`src/rtl/branch_target_predictor.sv`:
```
// Purpose     : direct-mapped BTB with 2-bit counters; fetch-side lookup, buffered resolve-side training.
// Latency     : lookup 1 cycle (registered); a queued update reaches the table one cycle per entry in RUN.
// Backpressure: upd_ready_o drops when fewer than two FIFO slots are free; an unaccepted pair is dropped (upd_drop_o).
//
// Ports:
//   clk_i, rst_i                 clock, synchronous active-high reset
//   lu_valid_i, lu_pc_i          fetch lookup request
//   pred_valid_o/taken_o/target_o  registered prediction for last cycle's lookup
//   upd_valid_i[1:0]             per-slot outcome valid (bit0 = ir0 older, bit1 = ir1 younger)
//   upd_pc0_i/upd_pc1_i          branch/jal PCs
//   upd_target0_i/upd_target1_i  resolved targets
//   upd_taken_i/upd_is_jal_i     per-slot resolved direction and JAL flag
//   upd_ready_o                  FIFO can take a full pair this cycle
//   upd_drop_o                   previous cycle's pair was discarded
//   init_busy_o                  table-clear sweep in progress

module branch_target_predictor #(
  parameter int Entries  = 16,
  parameter int TagW     = 8,
  parameter int UpdDepth = 4
) (
  input  logic        clk_i,
  input  logic        rst_i,
  input  logic        lu_valid_i,
  input  logic [31:0] lu_pc_i,
  output logic        pred_valid_o,
  output logic        pred_taken_o,
  output logic [31:0] pred_target_o,
  input  logic [1:0]  upd_valid_i,
  input  logic [31:0] upd_pc0_i,
  input  logic [31:0] upd_pc1_i,
  input  logic [31:0] upd_target0_i,
  input  logic [31:0] upd_target1_i,
  input  logic [1:0]  upd_taken_i,
  input  logic [1:0]  upd_is_jal_i,
  output logic        upd_ready_o,
  output logic        upd_drop_o,
  output logic        init_busy_o
);

  localparam int IdxW = $clog2(Entries);
  localparam int PtrW = $clog2(UpdDepth);
  localparam int CntW = PtrW + 1;

  typedef struct packed {
    logic [TagW-1:0] tag;
    logic [IdxW-1:0] idx;
    logic [30:0]     target;
    logic            taken;
    logic            is_jal;
  } upd_t;

  typedef enum logic {ST_INIT, ST_RUN} state_t;

  // ---------------------------------------------------------------- FSM
  state_t          r_state;
  state_t          w_state_nxt;
  logic [IdxW-1:0] r_sweep_idx;
  logic [IdxW-1:0] w_sweep_idx_nxt;

  always_ff @(posedge clk_i) begin
    if (rst_i) begin
      r_state     <= ST_INIT;
      r_sweep_idx <= '0;
    end else begin
      r_state     <= w_state_nxt;
      r_sweep_idx <= w_sweep_idx_nxt;
    end
  end

  always_comb begin
    w_state_nxt     = r_state;
    w_sweep_idx_nxt = r_sweep_idx;
    case (r_state)
      ST_INIT: begin
        w_sweep_idx_nxt = r_sweep_idx + IdxW'(1);
        if (r_sweep_idx == IdxW'(Entries - 1)) begin
          w_state_nxt = ST_RUN;
        end
      end
      ST_RUN: begin
        w_state_nxt = ST_RUN;
      end
    endcase
  end

  // -------------------------------------------------------------- table
  // Only valid bits need clearing; tag/target/ctr are don't-care while invalid.
  logic [Entries-1:0] r_tbl_valid;
  logic [TagW-1:0]    r_tbl_tag    [Entries];
  logic [30:0]        r_tbl_target [Entries];
  logic [1:0]         r_tbl_ctr    [Entries];

  // ------------------------------------------------------------- lookup
  logic [IdxW-1:0] w_lu_idx;
  logic [TagW-1:0] w_lu_tag;
  logic            w_lu_hit;
  logic            r_pred_valid;
  logic            r_pred_taken;
  logic [31:0]     r_pred_target;

  assign w_lu_idx = lu_pc_i[IdxW:1];
  assign w_lu_tag = lu_pc_i[IdxW+TagW:IdxW+1];
  // Gating with RUN keeps the not-yet-swept (unknown) valid bits out of the result.
  assign w_lu_hit = lu_valid_i & (r_state == ST_RUN) & r_tbl_valid[w_lu_idx]
                  & (r_tbl_tag[w_lu_idx] == w_lu_tag);

  // Reads the table contents from before this edge's write (read-old).
  always_ff @(posedge clk_i) begin
    if (rst_i) begin
      r_pred_valid  <= 1'b0;
      r_pred_taken  <= 1'b0;
      r_pred_target <= '0;
    end else begin
      r_pred_valid  <= lu_valid_i;
      r_pred_taken  <= w_lu_hit & r_tbl_ctr[w_lu_idx][1];
      r_pred_target <= w_lu_hit ? {r_tbl_target[w_lu_idx], 1'b0} : '0;
    end
  end

  assign pred_valid_o  = r_pred_valid;
  assign pred_taken_o  = r_pred_taken;
  assign pred_target_o = r_pred_target;

  // --------------------------------------------------------- update FIFO
  upd_t            r_fifo [UpdDepth];
  logic [PtrW-1:0] r_wr_ptr;
  logic [PtrW-1:0] r_rd_ptr;
  logic [CntW-1:0] r_count;
  logic            r_drop;
  logic            w_upd_ready;
  logic            w_upd_any;
  logic            w_push_en;
  logic [1:0]      w_push_n;
  logic            w_pop;
  upd_t            w_upd0;
  upd_t            w_upd1;
  upd_t            w_first;

  assign w_upd_ready = (r_count <= CntW'(UpdDepth - 2));
  assign w_upd_any   = |upd_valid_i;
  assign w_push_en   = w_upd_any & w_upd_ready;
  assign w_push_n    = {1'b0, upd_valid_i[0]} + {1'b0, upd_valid_i[1]};
  assign w_pop       = (r_state == ST_RUN) & (r_count != '0);

  assign w_upd0 = '{tag:    upd_pc0_i[IdxW+TagW:IdxW+1],
                    idx:    upd_pc0_i[IdxW:1],
                    target: upd_target0_i[31:1],
                    taken:  upd_taken_i[0],
                    is_jal: upd_is_jal_i[0]};
  assign w_upd1 = '{tag:    upd_pc1_i[IdxW+TagW:IdxW+1],
                    idx:    upd_pc1_i[IdxW:1],
                    target: upd_target1_i[31:1],
                    taken:  upd_taken_i[1],
                    is_jal: upd_is_jal_i[1]};
  // A lone ir1 takes the first free slot so the queue stays dense.
  assign w_first = upd_valid_i[0] ? w_upd0 : w_upd1;

  always_ff @(posedge clk_i) begin
    if (w_push_en & ~rst_i) begin
      r_fifo[r_wr_ptr] <= w_first;
      if (&upd_valid_i) begin
        r_fifo[r_wr_ptr + PtrW'(1)] <= w_upd1;
      end
    end
  end

  always_ff @(posedge clk_i) begin
    if (rst_i) begin
      r_wr_ptr <= '0;
      r_rd_ptr <= '0;
      r_count  <= '0;
      r_drop   <= 1'b0;
    end else begin
      if (w_push_en) begin
        r_wr_ptr <= r_wr_ptr + PtrW'(w_push_n);
      end
      if (w_pop) begin
        r_rd_ptr <= r_rd_ptr + PtrW'(1);
      end
      r_count <= r_count + (w_push_en ? CntW'(w_push_n) : '0) - CntW'(w_pop);
      r_drop  <= w_upd_any & ~w_upd_ready;
    end
  end

  assign upd_ready_o = w_upd_ready;
  assign upd_drop_o  = r_drop;
  assign init_busy_o = (r_state == ST_INIT);

  // --------------------------------------------------------- table write
  upd_t       w_head;
  logic       w_head_hit;
  logic [1:0] w_head_ctr;
  logic [1:0] w_ctr_nxt;

  assign w_head     = r_fifo[r_rd_ptr];
  assign w_head_ctr = r_tbl_ctr[w_head.idx];
  assign w_head_hit = r_tbl_valid[w_head.idx] & (r_tbl_tag[w_head.idx] == w_head.tag);

  always_comb begin
    w_ctr_nxt = w_head_ctr;
    if (w_head.taken) begin
      if (w_head.is_jal) begin
        w_ctr_nxt = 2'd3;
      end else if (w_head_hit) begin
        w_ctr_nxt = (w_head_ctr == 2'd3) ? 2'd3 : w_head_ctr + 2'd1;
      end else begin
        w_ctr_nxt = 2'd2;
      end
    end else if (w_head_ctr != 2'd0) begin
      w_ctr_nxt = w_head_ctr - 2'd1;
    end
  end

  // Sweep and drain never overlap: drain only runs in RUN.
  always_ff @(posedge clk_i) begin
    if (!rst_i) begin
      if (r_state == ST_INIT) begin
        r_tbl_valid[r_sweep_idx] <= 1'b0;
      end else if (w_pop) begin
        if (w_head.taken) begin
          r_tbl_valid[w_head.idx]  <= 1'b1;
          r_tbl_tag[w_head.idx]    <= w_head.tag;
          r_tbl_target[w_head.idx] <= w_head.target;
          r_tbl_ctr[w_head.idx]    <= w_ctr_nxt;
        end else if (w_head_hit) begin
          r_tbl_ctr[w_head.idx]    <= w_ctr_nxt;
        end
      end
    end
  end

  // PC bits outside idx/tag and target bit 0 carry no information here.
  logic w_unused;
  assign w_unused = ^{lu_pc_i[31:IdxW+TagW+1], lu_pc_i[0],
                      upd_pc0_i[31:IdxW+TagW+1], upd_pc0_i[0],
                      upd_pc1_i[31:IdxW+TagW+1], upd_pc1_i[0],
                      upd_target0_i[0], upd_target1_i[0]};

endmodule

```
`config.mk`:
```
export PLATFORM = ihp-sg13g2
export DESIGN_NAME = branch_target_predictor
export DESIGN_NICKNAME = d
export VERILOG_FILES = /design/src/rtl/branch_target_predictor.sv
export SDC_FILE = /design/constraint.sdc
export NUM_CORES = 1
export LEC_CHECK = 0
export BUFFER_PORTS_ARGS = -buffer_cell sg13g2_buf_2
export CORE_MARGIN = 20
export CORE_UTILIZATION = 40
export DETAILED_ROUTE_END_ITERATION = 8
export GPL_TIMING_DRIVEN = 0
export MAX_ROUTING_LAYER = Metal4
export PLACE_DENSITY_LB_ADDON = 0.1
export SLEW_MARGIN = 40
export SYNTH_ARGS = -nofsm -noshare
export SYNTH_HDL_FRONTEND = slang
export SYNTH_SLANG_ARGS = --single-unit
export TNS_END_PERCENT = 30
```
`constraint.sdc`:
```
create_clock -name clk_i -period 2.5 [get_ports clk_i]
set_input_delay 0.25 -clock clk_i [delete_from_list [all_inputs] [get_ports clk_i]]
set_output_delay 0.25 -clock clk_i [all_outputs]
set_load 0.03 [all_outputs]
```
==> Word-level counts from Yosys, hierarchy flattened <==
Memories as Yosys holds them, arrays and structs flattened. A register that Yosys moved wholly into a read port is not among the register bits.
Cells that the tools add are included.
{ "word_totals": {"reg_bits": 32, "mem_bits_rw": 836, "input_bits": 169, "output_inout_bits": 37, "wordCells": 99, "memories": 4} }
{ "op_classes": {"addsub": 9, "n_lt_le_gt_ge": 6, "eq_ne": 6, "mux": 39, "bitwise": 17, "n_reduce_logical": 8} }
{ "mem_list": {"columns": ["memory", "words", "word_bits", "rd", "rd_clocked_by_memory_dff", "wr", "line", "text"], "rows": [
  ["r_tbl_target", 16, 31, 1, 1, 1, "91", "logic [30:0] r_tbl_target [Entries];"],
  ["r_fifo", 4, 45, 1, 1, 2, "126", "upd_t r_fifo [UpdDepth];"],
  ["r_tbl_tag", 16, 8, 2, 0, 1, "90", "logic [TagW-1:0] r_tbl_tag [Entries];"],
  ["r_tbl_ctr", 16, 2, 2, 0, 1, "92", "logic [1:0] r_tbl_ctr [Entries];"]
]} }
{ "ops": {"columns": ["cell", "count"], "rows": [
  ["16-bit 2-to-1 mux", 3],
  ["45-bit 2-to-1 mux", 1],
  ["1-bit 2-to-1 mux", 21],
  ["2-bit 2-to-1 mux", 9],
  ["16-bit bitwise AND", 1],
  ["8-bit equality test", 2],
  ["16-bit NOT", 1],
  ["16-bit OR", 1],
  ["4-bit by 5-bit less-than comparator with 1-bit output, second input constant", 3],
  ["1-bit bitwise AND", 9],
  ["1-bit binary-select mux with 4-bit select", 2],
  ["1-bit demux with 4-bit select", 2],
  ["4-bit by 1-bit greater-or-equal comparator with 1-bit output, second input constant", 2],
  ["2-bit by 1-bit adder with 2-bit output, second input constant", 3],
  ["4-bit by 1-bit adder with 4-bit output, second input constant", 1],
  ["4-bit equality test, second input constant", 1],
  ["2-bit by 1-bit != test with 1-bit output, second input constant", 2],
  ["1-bit NOT", 4],
  ["2-bit OR reduction", 2],
  ["3-bit by 2-bit adder with 3-bit output", 1],
  ["3-bit by 2-bit less-or-equal comparator with 1-bit output, second input constant", 1],
  ["3-bit AND reduction", 1],
  ["3-bit nonzero test", 1],
  ["3-bit by 1-bit subtractor with 3-bit output", 1],
  ["other kinds (9)", 10]
]} }

==> Depth between registers and ports, before layout <==
Gate-level depths: netlist (run 1).
{ "depth": {"word_depth": 10, "mapped_depth": 16, "ltp_nobuf": 8} }

==> Worst setup path before layout (run 1) <==
Ideal clock, no wire load.
{ "synth_path": {"kind": "register -> register", "startpoint": "reg with a tool-made name", "endpoint": "mem r_tbl_ctr[3][0]", "setup_time_ns": 0.122, "arrival_ns": 1.951, "required_ns": 2.378, "setup_slack_ns": 0.427, "stages_incl_launch_ff": 14, "path_buffers": 5, "period_less_slack_ns": 2.073, "path_cell_list": "dfrbpq_1 buf_16 mux4_1 buf_8 buf_16 mux4_1 mux2_1 mux2_1 nor4_2 nand4_1 buf_4 buf_16 o21ai_1 mux2_1"} }
{ "synth_rtl": {"columns": ["item", "line"], "rows": [
  ["end: declaration", "92"]
]} }

==> key figures, run 1 <==
GRT
  • Vias in the first global route: around 32000
  • Total track usage: 14.8%
  • Initial antenna violation count: 7
  • Largest net degree at the start of global routing: 17
  • Wire length of the first global-routing pass: 280 mm
  • Grt ovf: 0

Synth
  • Synth Cell Area: roughly 79000 um^2
  • Synth Flop Type: dfrbpq_1
  • Synthesis warning total: 1
  • Sequential share of the synthesized area: 55.8%
  • Number of synthesized register bits: 900
  • Post-Syn Area per Cell: approximately 24 um^2
  • Gate Count Post-Synth: about 3300
  • Synth cell types: 35

Power
  • VDD IR-drop max: around 0.014 V
  • PwrDens: around 450 nW/um^2
  • Static Leak: 6620 nW

Detailed routing
  • WL/cell: between 30 and 40 um
  • Drt drc: 0
  • Routed WL: roughly 200 mm
  • Vias per cell: ~6
  • Via count: 30300
  • Drt pass-1 iters: 4
  • Final ANT Viol Nets: 0
  • DRT iter0 DRCs: 1625

Critical path
  • CP max FO: 8
  • CP bufs+invs: 10
  • WP data arrival: about 3.0 ns
  • Crit path max-delay cell type: a221oi_1
  • Critical Path Stages: 17
  • Critical path's most frequent cell: buf_16
  • Register-to-Register Path Depth: 17
  • CP cell instances: buf_16 -> buf_16 -> mux4_1 -> buf_8 -> buf_8 -> inv_1 -> buf_2 -> nand2b_1 -> mux2_1 -> a221oi_1 -> buf_4 -> buf_16 -> buf_16 -> buf_16 -> nand3_1 -> o21ai_1 -> mux2_1
  • CP peak stage delay: 0.28 ns
  • Worst Path Required: approximately 2.8 ns
  • CP Launch Type: flip-flop
  • CP Capture Type: flip-flop
  • Setup CP Type: flip-flop to flip-flop
  • Largest delay share family, worst path: buffers and inverters

Die
  • IO Pins: around 210
  • Well-Tap Cells: 0
  • Initial Util: between 40% and 50%
  • Die Height: about 480 um
  • Std-Cell Rows: around 120
  • Core ar.: 195000 um^2
  • Die W: between 400 and 500 um
  • Die area: between 200000 and 250000 um^2

Timing
  • RSZ-0062 raised after global routing: yes
  • Slew Viols, Final: 0
  • Worst Clk Skew: 0.0120 ns
  • Crit share post-route: 108%
  • Setup TNS: -4.26 ns
  • Fin crit period: about 2.7 ns
  • Highest Clock Rate: 369 MHz
  • Slew HR: between 70% and 80%
  • Hold Vio Cnt, Final: 0
  • Final setup margin: -0.208 ns
  • Pin slew with the least headroom to its limit: ~0.62 ns
  • Setup violators final: 32
  • Pins over their fanout limit: 1

CTS
  • TritonCTS clock tree: built
  • TritonCTS Buffers: roughly 160
  • TritonCTS sink count: 900
  • Clock latency on the worst-skew pair: between 0.4 and 0.5 ns
  • H-tree depth: 5
  • Root buffer cell: buf_16
  • Clock buffer depth: 4
  • CTS clock-pin slew for the worst setup and hold paths: about 0.030 ns

Final layout
  • Cell Count, Final, Fillers Out: 4954
  • Most frequent cells in the layout: tiehi (900), dfrbpq_1 (899), mux2_1 (558)
  • Antenna cells: 0
  • Commonest non-fill, non-tap cell in the layout: tiehi
  • Layout area overhead: 26.7%
  • # fillers: 10300
  • Share of cells above drive strength 1: 12.9%
  • Fin nets: approximately 5100

Status
  • Failing checks: fanout limit, setup timing
  • Status: finished, violations left

Hold path
  • Hold Path Origin: upd_target1_i[2]
  • Hold Path Stages: 3
  • HP Class: primary input to flip-flop

Placed design
  • Post-DP HPWL: between 150 and 200 mm
  • GP Congestion: about 0.59
  • Buffers added on ports: 136
  • Cells after DPL: roughly 4600

Run
  • Max-Cap Viols: 0
[state kept, by name, indices dropped and copies added, names as in the netlist, named ones only]
name           count
r_wr_ptr           2
r_sweep_idx        4
pred_target_o     31
r_rd_ptr           2
pred_valid_o       1
r_count            3
pred_taken_o       1
r_tbl_tag        128
r_tbl_valid       16
r_state            1
r_tbl_ctr         32
r_tbl_target     496
upd_drop_o         1
r_fifo           180
[metrics by stage]
stage	hold WS, ns	setup WS [ns]	area (um^2)	util (%)	power (mW)
5_1_grt	0.0211	-0.302	100000	51.4	46.2
4_1_cts	0.00693	-0.168	99600	51.2	44.8
2_1_floorplan	0.258	0.427	85500	-	26.2
6_report	0.0975	-0.208	100000	51.4	44.9
3_3_place_gp	0.270	-1.15	86800	44.6	28.1
3_5_place_dp	0.273	-1.47	88700	45.6	28.7
[layout make-up]
class	count	area, um^2	share of cell area (%)
sequential	900	44100	44.1
multi-input combinational	2000	31200	31.2
clock buffer	177	8030	8.02
tie	901	6540	6.53
timing repair buffer	546	6310	6.31
buffer	357	3470	3.46
inverter	72	399	0.399
clock inverter	1	10.9	0.0109
[where the power goes]
part | internal, mW | switching (mW) | total, mW
combinational | 3.75 | 4.06 | 7.81
clock | 10.3 | 4.85 | 15.2
sequential | 21.4 | 0.462 | 21.9
total | 35.5 | 9.37 | 44.9
[synth_stat cells (2+ instances only)]
| cell type | n | area [um^2] |
|---|---|---|
| dfrbpq_1 | 900 | 44100 |
| mux2_1 | 560 | 10200 |
| nand2_1 | 545 | 3960 |
| mux4_1 | 290 | 11000 |
| buf_1 | 208 | 1510 |
| a22oi_1 | 184 | 2000 |
| o21ai_1 | 162 | 1470 |
| buf_2 | 114 | 1030 |
| inv_1 | 70 | 381 |
| nor2_1 | 56 | 406 |
| nor2b_1 | 45 | 408 |
| buf_4 | 26 | 377 |
| nor3_1 | 25 | 227 |
| nand3_1 | 24 | 218 |
| nand2b_1 | 15 | 136 |
| xor2_1 | 15 | 218 |
| a21oi_1 | 13 | 118 |
| or2_1 | 12 | 109 |
| xnor2_1 | 12 | 174 |
| a21o_1 | 11 | 140 |
| and2_1 | 10 | 90.7 |
| buf_8 | 10 | 236 |
| a221oi_1 | 5 | 72.6 |
| and3_1 | 4 | 50.8 |
| buf_16 | 4 | 181 |
| nand4_1 | 4 | 43.5 |
| nor4_1 | 3 | 32.7 |
| inv_2 | 2 | 14.5 |
[cell families (layout without fill, tap and decap cells)]
family | count (synthesis) | count (layout) | share of synthesized area, %
AOI/OAI and AO/OA | 375 | 375 | 4.81
DFF | 900 | 900 | 55.8
other | 2 | 901 | 0.0184
xor gates and xnor gates | 27 | 27 | 0.496
buffers and inverters | 434 | 1153 | 4.73
and+or+nand+nor | 748 | 748 | 7.28
muxes | 850 | 850 | 26.9
[timing repair]
item                                    4_1_cts  5_1_grt
hold buffers                                 96        0
hold endpoints to repair                    168        0
endpoints found under the setup margin      704      494
gates resized for setup                     203       72
pin swaps                                    31       24
setup buffers                                38        9
[worst register-to-register path, stage delays in order, from the launching register on]
cell and delay (ns):
dfrbpq_2 0.21, buf_16 0.09, buf_16 0.07, mux4_1 0.27
buf_8 0.11, buf_8 0.09, inv_1 0.14, buf_2 0.19
nand2b_1 0.08, mux2_1 0.12, a221oi_1 0.28, buf_4 0.20
buf_16 0.08, buf_16 0.07, buf_16 0.06, nand3_1 0.08
o21ai_1 0.22, mux2_1 0.21
[path summary, 6_finish.rpt]
check | slack, ns | endpoint
hold / removal | 0.1 | r_fifo[1][3]
setup reg to reg | -0.21 | r_tbl_ctr[4][1]
setup / recovery | -0.21 | r_tbl_ctr[4][1]
hold reg to reg | 0.28 | r_fifo[1][8]
[routing by layer]
layer	vias up	share of wire (%)	routed length, um	global-route usage [%]
Metal2	14300	51	101000	25.4
Metal3	607	46	90900	17.9
Metal4	0	2.8	5540	0.280
Metal1	15300	-	-	-
Metal5	-	0	0	-
(Power assumes the default switching activity.)
==> run 2, diff against run 1 <==
--- a/config.mk
+++ b/config.mk
@@ -5,13 +5,13 @@
 export SDC_FILE = /design/constraint.sdc
 export NUM_CORES = 1
 export LEC_CHECK = 0
-export BUFFER_PORTS_ARGS = -buffer_cell sg13g2_buf_2
+export BUFFER_PORTS_ARGS = -buffer_cell sg13g2_buf_4
 export CORE_MARGIN = 20
 export CORE_UTILIZATION = 40
 export DETAILED_ROUTE_END_ITERATION = 8
 export GPL_TIMING_DRIVEN = 0
 export MAX_ROUTING_LAYER = Metal4
-export PLACE_DENSITY_LB_ADDON = 0.1
+export PLACE_DENSITY = 0.68
 export SLEW_MARGIN = 40
 export SYNTH_ARGS = -nofsm -noshare
 export SYNTH_HDL_FRONTEND = slang
==> constraint.sdc (replaced) <==
create_clock -name clk_i -period 2.3 [get_ports clk_i]
set_input_delay 0.23 -clock clk_i [delete_from_list [all_inputs] [get_ports clk_i]]
set_output_delay 0.23 -clock clk_i [all_outputs]
set_load 0.03 [all_outputs]
==> key figures, run 2 (synthesized netlist as in run 1, its figures left out) <==
Status
  • Status: finished, violations left
  • Failing checks: fanout limit, setup timing

Critical path
  • Largest delay share family, worst path: multiplexers
  • CP peak stage delay: 0.31 ns (+0.03 ns)
  • CP cell instances: buf_16 -> mux4_1 -> buf_8 -> buf_16 -> buf_16 -> buf_2 -> mux4_1 -> mux2_1 -> mux2_1 -> a221oi_1 -> buf_4 -> buf_8 -> buf_16 -> buf_16 -> nand3_1 -> o21ai_1 -> buf_2 -> mux2_1
  • Setup CP Type: flip-flop to flip-flop
  • Crit path max-delay cell type: mux4_1
  • CP bufs+invs: 10 (unchanged)
  • Critical path's most frequent cell: buf_16
  • Worst Path Required: 2.58 ns (-0.21 ns)
  • CP max FO: 8 (unchanged)
  • WP data arrival: 2.90 ns (-0.10 ns)
  • CP Capture Type: flip-flop
  • CP Launch Type: flip-flop

Power
  • PwrDens: 479 nW/um^2 (+6.9%)
  • VDD IR-drop max: 0.0335 V (+140%)
  • Static Leak: 6610 nW (-0.24%)

Final layout
  • # fillers: 10000 (-2.9%)
  • Commonest non-fill, non-tap cell in the layout: tiehi
  • Most frequent cells in the layout: tiehi (900), dfrbpq_1 (899), mux2_1 (558)
  • Largest registers: r_tbl_target: 496 flops, r_fifo: 180 flops, r_tbl_tag: 128 flops
  • Layout area overhead: 28.8%
  • Utilization after layout: 52.3% (+0.87 points)
  • Largest Register: r_tbl_target
  • Cell Count, Final, Fillers Out: 4970 (+0.32%)
  • Fin nets: 5124 (+0.29%)
  • Share of cells above drive strength 1: 13.3% (+0.46 points)
  • Max reg flops: 496 (unchanged)

Die
  • Well-Tap Cells: 0 (unchanged)
  • Initial Util: 40.6% (unchanged)
  • Die area: 235000 um^2 (unchanged)
  • Std-Cell Rows: 116 (unchanged)
  • Die W: 484 um (unchanged)
  • Core ar.: 195000 um^2 (unchanged)
  • IO Pins: 206 (unchanged)
  • Die Height: 484 um (unchanged)

Placed design
  • GP Congestion: 0.643 (+9.0%)
  • Post-DP HPWL: 143 mm (-5.0%)
  • Buffers added on ports: 136 (unchanged)
  • Cells after DPL: 4638 (unchanged)

Timing
  • Setup violators final: 32 (unchanged)
  • Hold Vio Cnt, Final: 0 (unchanged)
  • Worst Clk Skew: 0.0154 ns (+0.00348 ns)
  • Pin slew with the least headroom to its limit: 0.579 ns (-0.0420 ns)
  • Setup TNS: -8.45 ns (-4.19 ns)
  • Slew HR: 76.9% (+1.7 points)
  • Fin crit period: 2.62 ns (-0.0905 ns)
  • Slew Viols, Final: 0 (unchanged)
  • RSZ-0062 raised after global routing: yes
  • Crit share post-route: 114% (+5.5 points)
  • Pins over their fanout limit: 1 (unchanged)
  • Highest Clock Rate: 382 MHz (+3.5%)
  • Final setup margin: -0.318 ns (-0.109 ns)

Hold path
  • HP Class: primary input to flip-flop

Detailed routing
  • Drt drc: 0 (unchanged)
  • Via count: 30700 (+1.5%)
  • DRT iter0 DRCs: 1756 (+8.1%)
  • Routed WL: 189 mm (-4.6%)
  • WL/cell: 38.0 um (-4.9%)
  • Drt pass-1 iters: 5 (+1)
  • Vias per cell: 6.18 (+1.2%)
  • Final ANT Viol Nets: 0 (unchanged)

GRT
  • Total track usage: 14.0% (-0.75 points)
  • Largest net degree at the start of global routing: 17 (unchanged)
  • Vias in the first global route: 32400 (-0.031%)
  • Initial antenna violation count: 0 (-7)
  • Grt ovf: 0 (unchanged)
  • Wire length of the first global-routing pass: 271 mm (-2.9%)

Run
  • Max-Cap Viols: 0 (unchanged)

CTS
  • Root buffer cell: buf_16
  • Clock buffer depth: 4 (unchanged)
  • TritonCTS clock tree: built
  • CTS clock-pin slew for the worst setup and hold paths: 0.02 ns (about the same)
  • TritonCTS Buffers: 162 (unchanged)
  • Clock latency on the worst-skew pair: 0.41 ns (about the same)
  • H-tree depth: 5 (unchanged)
  • TritonCTS sink count: 900 (unchanged)
==> run 2: layer usage <==
| metal | GRT usage, % | vias to the layer above | routed length (um) | part of all wire (%) |
|---|---|---|---|---|
| Metal1 | - | 15400 | - | - |
| Metal3 | 17.5 | 883 | 89000 | 47 |
| Metal5 | - | - | 0 | 0 |
| Metal2 | 23.4 | 14500 | 92900 | 49 |
| Metal4 | 0.341 | 0 | 6740 | 3.6 |
==> run 2: worst min-delay path, cell delays in order <==
cell and delay, ns:
buf_4 0.08, buf_1 0.10, a21oi_1 0.04
==> run 2: cell type report <==
type	instances	area (um^2)	area share, %
Antenna cell	1	5.44	0.00535
Sequential cell	900	44100	43.3
Inverter	72	401	0.394
Clock buffer	177	8030	7.89
Multi-Input combinational cell	2000	31200	30.7
Buffer	354	3680	3.62
Tie cell	901	6540	6.43
Clock inverter	1	10.9	0.0107
Timing Repair Buffer	564	7790	7.65
==> run 2: final timing paths <==
kind            startpoint               end  slack (ns)  cells past startpoint
min                  rst_i           r_state        0.09                      3
max              flip-flop  r_tbl_ctr[11][0]       -0.32                     18
min reg2reg  r_fifo[1][43]     r_fifo[1][43]        0.28                      2
max reg2reg      flip-flop  r_tbl_ctr[11][0]       -0.32                     18
==> run 2: power by group <==
| group | internal (mW) | switching [mW] |
|---|---|---|
| logic | 4.20 | 4.32 |
| clock network | 11.2 | 5.24 |
| registers | 23.3 | 0.508 |
==> run 2: metrics by stage <==
step	setup slack (ns)	total power [mW]	hold slack (ns)	cell area, um^2
floorplan	0.227	28.5	0.258	85500
global placement	-0.833	30.4	0.269	87500
detailed placement	-1.74	31.0	0.274	89400
CTS	-0.301	48.4	0.00441	101000
global route	-0.448	50.1	0.0362	102000
finish	-0.318	48.8	0.0869	102000
==> run 2: what timing repair did <==
| action | 4_1_cts | 5_1_grt |
|---|---|---|
| hold buffers | 103 | 2 |
| setup buffers | 33 | 24 |
| pin swaps | 24 | 23 |
| setup endpoints to repair | 709 | 584 |
| gates resized for setup | 263 | 132 |
| endpoints found under the hold margin | 172 | 2 |
